===== src/rtl/sequenced_datapath.sv =====
// Sequenced single-bus datapath: a small register file, Y/Z/MDR/HI/LO
// registers and a five-state controller that runs one operation at a time
// through fetch-A (T1), fetch-B/execute (T2), writeback (T3) and DONE.
module sequenced_datapath #(
  parameter  int WIDTH = 32,
  parameter  int NREGS = 16,
  localparam int AW    = (NREGS > 1) ? $clog2(NREGS) : 1
) (
  input  logic             Clock,
  input  logic             Clear,
  input  logic             Start,
  input  logic [2:0]       Op,
  input  logic [AW-1:0]    Ra,
  input  logic [AW-1:0]    Rb,
  input  logic [AW-1:0]    Rd,
  input  logic [WIDTH-1:0] Mdatain,
  output logic             Busy,
  output logic             Done,
  input  logic [AW-1:0]    DbgAddr,
  output logic [WIDTH-1:0] DbgData,
  output logic [WIDTH-1:0] HIout,
  output logic [WIDTH-1:0] LOout
);

  typedef enum logic [2:0] {
    S_IDLE,
    S_T1,
    S_T2,
    S_T3,
    S_DONE
  } state_t;

  typedef enum logic [2:0] {
    OP_ADD  = 3'b000,
    OP_SUB  = 3'b001,
    OP_AND  = 3'b010,
    OP_OR   = 3'b011,
    OP_MUL  = 3'b100,
    OP_LOAD = 3'b101,
    OP_MOVE = 3'b110,
    OP_NOP  = 3'b111
  } op_t;

  // Controller and latched command
  state_t            state_q, state_d;
  op_t               op_q, op_d;
  logic [AW-1:0]     ra_q, ra_d;
  logic [AW-1:0]     rb_q, rb_d;
  logic [AW-1:0]     rd_q, rd_d;
  logic              busy_q, busy_d;
  logic              done_q, done_d;

  // Datapath registers
  logic [WIDTH-1:0]   y_q, y_d;
  logic [WIDTH-1:0]   mdr_q, mdr_d;
  logic [2*WIDTH-1:0] z_q, z_d;
  logic [WIDTH-1:0]   hi_q, hi_d;
  logic [WIDTH-1:0]   lo_q, lo_d;
  logic [WIDTH-1:0]   r_q [NREGS];
  logic [WIDTH-1:0]   r_d [NREGS];

  // Combinational helpers
  logic [WIDTH-1:0] src_a;
  logic [WIDTH-1:0] src_b;
  logic [WIDTH-1:0] bus;
  logic             rd_valid;

  // Register-file read ports; out-of-range indices read as zero
  always_comb begin
    src_a    = (int'(ra_q) < NREGS) ? r_q[ra_q] : '0;
    src_b    = (int'(rb_q) < NREGS) ? r_q[rb_q] : '0;
    rd_valid = (int'(rd_q) < NREGS);
    DbgData  = (int'(DbgAddr) < NREGS) ? r_q[DbgAddr] : '0;
  end

  // Single bus: one driver per state, idle-zero outside T1/T2
  always_comb begin
    // NOTE: every signal written in always_comb gets a default first so no
    // path leaves it unassigned and no latch is inferred.
    bus = '0;
    case (state_q)
      S_T1:    bus = (op_q == OP_LOAD) ? Mdatain : src_a;
      S_T2:    bus = src_b;
      default: bus = '0;
    endcase
  end

  // Next-state, execute and writeback logic for the whole sequence
  always_comb begin
    state_d = state_q;
    op_d    = op_q;
    ra_d    = ra_q;
    rb_d    = rb_q;
    rd_d    = rd_q;
    y_d     = y_q;
    mdr_d   = mdr_q;
    z_d     = z_q;
    hi_d    = hi_q;
    lo_d    = lo_q;
    r_d     = r_q;

    case (state_q)
      S_IDLE: begin
        if (Start) begin
          op_d    = op_t'(Op);
          ra_d    = Ra;
          rb_d    = Rb;
          rd_d    = Rd;
          state_d = S_T1;
        end
      end

      S_T1: begin
        if (op_q == OP_LOAD) begin
          mdr_d = bus;
        end else if (op_q != OP_NOP) begin
          y_d = bus;
        end
        state_d = (op_q == OP_LOAD || op_q == OP_NOP) ? S_T3 : S_T2;
      end

      S_T2: begin
        case (op_q)
          OP_ADD:  z_d = {{WIDTH{1'b0}}, y_q + bus};
          OP_SUB:  z_d = {{WIDTH{1'b0}}, y_q - bus};
          OP_AND:  z_d = {{WIDTH{1'b0}}, y_q & bus};
          OP_OR:   z_d = {{WIDTH{1'b0}}, y_q | bus};
          OP_MUL:  z_d = {{WIDTH{1'b0}}, y_q} * {{WIDTH{1'b0}}, bus};
          OP_MOVE: z_d = {{WIDTH{1'b0}}, y_q};
          default: z_d = z_q;
        endcase
        state_d = S_T3;
      end

      S_T3: begin
        case (op_q)
          OP_ADD, OP_SUB, OP_AND, OP_OR, OP_MOVE: begin
            if (rd_valid) r_d[rd_q] = z_q[WIDTH-1:0];
          end
          OP_MUL: begin
            hi_d = z_q[2*WIDTH-1:WIDTH];
            lo_d = z_q[WIDTH-1:0];
          end
          OP_LOAD: begin
            if (rd_valid) r_d[rd_q] = mdr_q;
          end
          default: ;
        endcase
        state_d = S_DONE;
      end

      S_DONE:  state_d = S_IDLE;
      default: state_d = S_IDLE;
    endcase

    // Status outputs are registered, so they follow the state being entered
    busy_d = (state_d != S_IDLE);
    done_d = (state_d == S_DONE);
  end

  // State registers with asynchronous clear
  always_ff @(posedge Clock or posedge Clear) begin
    // NOTE: sequential state uses non-blocking assignments so every flop
    // samples the pre-edge values, independent of statement order.
    if (Clear) begin
      state_q <= S_IDLE;
      op_q    <= OP_NOP;
      ra_q    <= '0;
      rb_q    <= '0;
      rd_q    <= '0;
      busy_q  <= 1'b0;
      done_q  <= 1'b0;
      y_q     <= '0;
      mdr_q   <= '0;
      z_q     <= '0;
      hi_q    <= '0;
      lo_q    <= '0;
      // NOTE: the register file is cleared on reset, so it is built from
      // flops rather than a RAM macro, which has no reset.
      for (int i = 0; i < NREGS; i++) begin
        r_q[i] <= '0;
      end
    end else begin
      state_q <= state_d;
      op_q    <= op_d;
      ra_q    <= ra_d;
      rb_q    <= rb_d;
      rd_q    <= rd_d;
      busy_q  <= busy_d;
      done_q  <= done_d;
      y_q     <= y_d;
      mdr_q   <= mdr_d;
      z_q     <= z_d;
      hi_q    <= hi_d;
      lo_q    <= lo_d;
      for (int i = 0; i < NREGS; i++) begin
        r_q[i] <= r_d[i];
      end
    end
  end

  assign Busy  = busy_q;
  assign Done  = done_q;
  assign HIout = hi_q;
  assign LOout = lo_q;

endmodule


===== config.mk =====
export PLATFORM = asap7
export DESIGN_NAME = sequenced_datapath
export DESIGN_NICKNAME = d
export VERILOG_FILES = /design/src/rtl/sequenced_datapath.sv
export SDC_FILE = /design/constraint.sdc
export NUM_CORES = 2
export LEC_CHECK = 0
export ABC_AREA = 0
export BUFFER_PORTS_ARGS = -buffer_cell BUFx2_ASAP7_75t_R
export CAP_MARGIN = 10
export CORE_MARGIN = 3
export CORE_UTILIZATION = 58
export CORNER = BC
export CTS_CLUSTER_DIAMETER = 40
export DETAILED_ROUTE_END_ITERATION = 10
export GPL_TIMING_DRIVEN = 0
export PLACE_DENSITY = 0.8
export SYNTH_ARGS = -nofsm -noshare
export SYNTH_HDL_FRONTEND = slang
export SYNTH_SLANG_ARGS = --single-unit

===== constraint.sdc =====
# times in ps, capacitances in fF
create_clock -name Clock -period 2160 [get_ports Clock]
set_input_delay 432 -clock Clock [delete_from_list [all_inputs] [get_ports Clock]]
set_output_delay 432 -clock Clock [all_outputs]
set_load 5 [all_outputs]

=== After elaboration in Yosys (flattened, before gate mapping) ===
Index checks and enable logic that the tools add are counted.

* Output and inout port bits: 98
* Register bits after elaboration: 724
* Word-level logic and storage cells: 89

* Equality and inequality tests: 12
* Mux-type cells: 20
* Multipliers: 1
* Magnitude comparators: 5
* Bitwise logic cells: 7
* Add/sub/neg operators: 2
* Reduce and logical (&&, ||, !) cells: 14

{| class="wikitable"
|+ Operators with widths
! kind !! count
|-
| bitwise mux 512 bit || 2
|-
| case mux 512 bit (2 select lines) || 1
|-
| binary-select mux 32 bit (select 4 bit) || 3
|-
| case mux 64 bit (6 select lines) || 1
|-
| 2-to-1 mux 32 bit || 8
|-
| demux 32 bit (select 4 bit) || 1
|-
| multiplier 32 x 32 -> 64 bit || 1
|-
| case mux 32 bit (2 select lines) || 1
|-
| adder 32 bit || 1
|-
| bitwise AND 32 bit || 1
|-
| bitwise OR 32 bit || 1
|-
| subtractor 32 bit || 1
|-
| greater-or-equal comparator 5 bit, second input constant || 4
|-
| NOT 4 -> 5 bit || 4
|-
| equality test 3 bit, second input constant || 5
|-
| equality test 3 x 2 -> 1 bit, second input constant || 4
|-
| case mux 3 bit (4 select lines) || 1
|-
| AND reduction 2 bit || 5
|-
| equality test 3 x 1 -> 1 bit, second input constant || 2
|-
| zero test 3 bit || 2
|-
| nonzero test 6 bit || 1
|-
| < comparator 5 x 1 -> 1 bit, second input constant || 1
|-
| OR reduction 5 bit || 1
|-
| 2-to-1 mux 3 bit || 1
|-
| 8 further kinds || 8
|}

=== Longest topological paths before layout ===
* Depth in word-level cells: 8
* Mapped depth: 47
* Gate-level depth less buffers: 36

=== Worst setup path before layout ===
Ideal clock, no wire load.

* Path kind: input to register
* Start point: input port Mdatain[6]
* End point: register z_q[62]
* Path slack: 915.9 ps
* Library setup time: 15.5 ps
* Cell stages on the path: 36
* Arrival time: 1228.6 ps
* Buffers on the path: 3
* Path through: OAI21x1 -> OR4x1 -> OA211x2 -> BUFx2 -> NAND2x1 -> BUFx2 -> BUFx2 -> AND2x2 -> FAx1 -> INVx1 -> FAx1 -> INVx1 -> FAx1 -> INVx1 -> FAx1 -> INVx1 -> FAx1 -> INVx1 -> FAx1 -> INVx1 -> FAx1 -> INVx1 -> FAx1 -> XOR2x2 -> NAND2x1 -> OR3x1 -> AOI21x1 -> AO31x2 -> OAI21x1 -> OA211x2 -> OR3x1 -> AO21x1 -> NAND2x1 -> AO31x2 -> XNOR2x2 -> OAI22x1

* Word-level cells in the longest chain between the ends: 4

{| class="wikitable"
|+ RTL lines
! what !! RTL line !! text
|-
| start: declaration || 16 || <nowiki>input logic [WIDTH-1:0] Mdatain,</nowiki>
|-
| 2-to-1 mux 32 bit || 82 || <nowiki>S_T1: bus = (op_q == OP_LOAD) ? Mdatain : src_a;</nowiki>
|-
| case mux 32 bit (2 select lines) || 81 || <nowiki>case (state_q)</nowiki>
|-
| multiplier 32 x 32 -> 64 bit || 128 || <nowiki>OP_MUL: z_d = {{WIDTH{1'b0}}, y_q} * {{WIDTH{1'b0}}, bus};</nowiki>
|-
| case mux 64 bit (6 select lines) || 123 || <nowiki>case (op_q)</nowiki>
|-
| end signal: assignment || 193 || <nowiki>z_q <= z_d;</nowiki>
|-
| end: declaration || 56 || <nowiki>logic [2*WIDTH-1:0] z_q, z_d;</nowiki>
|}

No other way between the ends.
A chain may end at the register's enable or synchronous reset.

=== Worst setup path after layout ===
* Start point: input port Mdatain[6]
* End point: register z_q[56]

The elaborated chain is that of the path after synthesis.

==> qor.txt <==
status - finished, violations left
failing checks - slew limit
RSZ-0062 raised after global routing - false
GR Util All Layers - 17.9%
Max Cap Violations - 0
TritonCTS clock tree - built
final worst setup slack - 822 ps
sequential area share after synthesis - 22.5%
final wirelength - 42100 um
via count - 104000
Netlist Area Pre-Place - 1220 um^2
Relative slew margins - -3.69%
DRC viols - 0
post_cts resized - 0
clock slew at reported path FFs - 13 ps
H-tree depth - 2
drt initial violations - 3667
Starting Density - 58.3%
final hold viol count - 0
DRT Pass-1 Iters - 8
largest net degree at the start of global routing - 114
Avg Inst Size Synth - 0.114 um^2
number of CTS-inserted buffers - 41
Mapped Cells - 10700
Clock Root Buffer - BUFx16f
R2R setup slack - 831 ps
fmax - 0.747 GHz
Die Wd - 51.9 um
Critical Path Start Type - input pin
library cells used by synthesis - 47
num rows - 169
Worst Max-Slew Pin Slew - 332 ps
Most used DFF post-synth - DFFASRHQNx1
fin crit period - 1338 ps
largest family of logic cells by synthesized area - simple AND/OR/NAND/NOR gates
fin crit share - 62.0%
Hold WC Path Type - reg -> reg
vias in the first global route - 91500
Placeable Area - 2090 um^2
first-pass GRT wire length - 58600 um
final setup fails - 0
area leader, netlist - DFFASRHQNx1
Clk Latency, worst-skew pair - 85 ps
clk buf depth - 3
Worst EP required - 2218 ps
share of cells above drive strength 1 - 32.0%
diode count - 0
CP endpoint kind - flop
Slowest cell on crit path - FAx1
Hold Buf Count CTS - 0
TNS Setup - 0 ps
area fraction of the dominant cell type after synthesis - 22.5%
Synth area leaders - DFFASRHQNx1 (22%), FAx1 (15%), INVx1 (7.4%)
Adder-Cell Fraction of Synth Area - 15.7%
number of cells on the worst reg-to-reg path - 45
Antenna Nets Post-Route - 0
worst reg2reg path startpoint - ra_q[1]
Port Buffers - 149
routed length per instance - 3.49 um
Filler cells - 10900
worst slack, placed - 757 ps
worst hold stages - 1
P&R area growth vs syn - 6.73%
Vert. Die Dim - 51.9 um
gr ovfl total - 0
Crit. Startpoint - Mdatain[6]
crit path DAT - 1396 ps
yosys synthesis warning count - 1
Max Slew Vio Count - 15
worst r2r dst - z_q[62]
die area - 2690 um^2
Hold Crit Start - z_q[58]
Critical Path Most Common Cell - FAx1
# nets final - 12500
clock skew - 16.4 ps
Critical Path Max Stage Delay - 79 ps
DR vias/cell - 8.62
async set-reset flop share out of synthesis - 100%
post-synthesis compound-gate area fraction - 20.2%
Worst Path Max Fanout - 10
I/O Pins - 152
Final Wtd Congestion - 0.721
Hold Path End - z_q[58]
post-detail-place hpwl - 33900 um
XOR/XNOR Fraction of Synth Area - 5.26%
post-CTS setup buffers - 0
crit path kind - in -> reg
Yosys reg bits - 723
TritonCTS Sinks - 723
simple-gate share of the synthesized area - 24.2%
==> per-layer routing <==
| layer | vias to the layer above | wire length, um | GRT usage, % |
|---|---|---|---|
| M7 | - | 36 | 0.120 |
| M6 | 15 | 223 | 0 |
| M5 | 219 | 3330 | 8.17 |
| M4 | 2282 | 8960 | 9.43 |
| M3 | 13300 | 19800 | 36.0 |
| M2 | 55400 | 9760 | 34.5 |
| M1 | 32600 | - | - |
==> placed cells by master, fill, tap and decap left out, types with 26 or more instances in the layout <==
| cell type | n |
|---|---|
| INVx1 | 2056 |
| AO21x1 | 962 |
| NAND2x1 | 947 |
| AND2x2 | 907 |
| BUFx2 | 896 |
| FAx1 | 876 |
| NOR2x1 | 850 |
| OA211x2 | 757 |
| DFFASRHQNx1 | 723 |
| TIEHIx1 | 723 |
| OA21x2 | 380 |
| OR3x1 | 334 |
| XNOR2x2 | 249 |
| XOR2x2 | 144 |
| AND3x1 | 139 |
| OR2x2 | 137 |
| MAJx2 | 96 |
| AOI21x1 | 84 |
| AO221x1 | 39 |
| BUFx24 | 38 |
| BUFx3 | 32 |
| OAI22x1 | 32 |
| AO32x1 | 28 |
| OR4x1 | 26 |
==> metrics by stage <==
| step | hold WS [ps] | cell area [um^2] | util [%] | cells |
|---|---|---|---|---|
| after floorplan | 37.8 | 1250 | - | 11400 |
| after global placement | 39.0 | 1280 | 61.0 | 12000 |
| after detailed placement | 39.9 | 1280 | 61.1 | 12000 |
| after CTS | 40.1 | 1300 | 62.3 | 12000 |
| after global routing | 40.3 | 1300 | 62.3 | 12000 |
| final | 40.0 | 1300 | 62.3 | 12000 |
==> flip-flops by register name (all words and copies together), names as in the netlist, 2 cells and up <==
signal and flops:
state_q 2, r_q 512, mdr_q 32, ra_q 4, z_q 64, y_q 32, LOout 32, rb_q 4
op_q 3, rd_q 4, HIout 32
==> logic make-up (layout without fill, tap and decap cells) <==
family | after synthesis | in the layout
AOI/OAI and AO/OA | 2360 | 2360
xor gates and xnor gates | 400 | 400
adders and majority gates | 972 | 972
buffers and inverters | 2849 | 3082
DFF | 723 | 723
other | 1 | 723
and+or+nand+nor | 3359 | 3359
==> worst max-delay path, delay by kind of cell <==
| family | cells | cell delay (ps) |
|---|---|---|
| buffers and inverters | 11 | 212 |
| xor gates and xnor gates | 1 | 42 |
| and+or+nand+nor | 6 | 167 |
| adders and majority gates | 8 | 300 |
| AOI/OAI and AO/OA | 11 | 217 |
==> Yosys cell counts (2+ instances only) <==
cell and number:
INVx1 2057, AO21x1 962, NAND2x1 947, AND2x2 907
FAx1 876, NOR2x1 850, OA211x2 757, BUFx2 742
DFFASRHQNx1 723, OA21x2 380, OR3x1 334, XNOR2x2 249
XOR2x2 144, AND3x1 139, OR2x2 137, MAJx2 96
AOI21x1 84, AO221x1 39, BUFx3 32, OAI22x1 32
AO32x1 28, OR4x1 26, OAI21x1 20, AO22x1 15
AOI22x1 15, BUFx6f 13, OA31x2 8, AND4x1 7
XNOR2x1 7, OA22x2 4, AND5x1 3, AO211x2 3
AO31x2 3, AOI211x1 3, NAND3x1 3, OA33x2 3
OR5x1 3, AO222x2 2, BUFx4f 2, OR4x2 2
==> worst max-delay path by stage <==
stage	to	slack [ps]	depth (start not counted)
2_1_floorplan	op_q[0]	789	1
3_3_place_gp	op_q[1]	387	2
3_5_place_dp	z_q[56]	757	37
4_1_cts	z_q[56]	842	37
5_1_grt	z_q[56]	798	37
6_report	z_q[56]	822	37
==> final cells by class <==
cell class	instances	area [um^2]	area share, %
clock inverters	18	4.11	0.316
well taps	423	12.3	0.947
flip-flops and latches	723	274	21.0
inverters	2058	90.1	6.92
tie cells	723	31.6	2.43
multi-input cells	7091	797	61.2
repair buffers	157	13.5	1.04
clock buffers	58	20.5	1.57
plain buffers	791	59.4	4.56
Power is left out: the tool's default activity adds up to more than one toggle a clock period on the data nets, which glitch-free logic cannot reach.
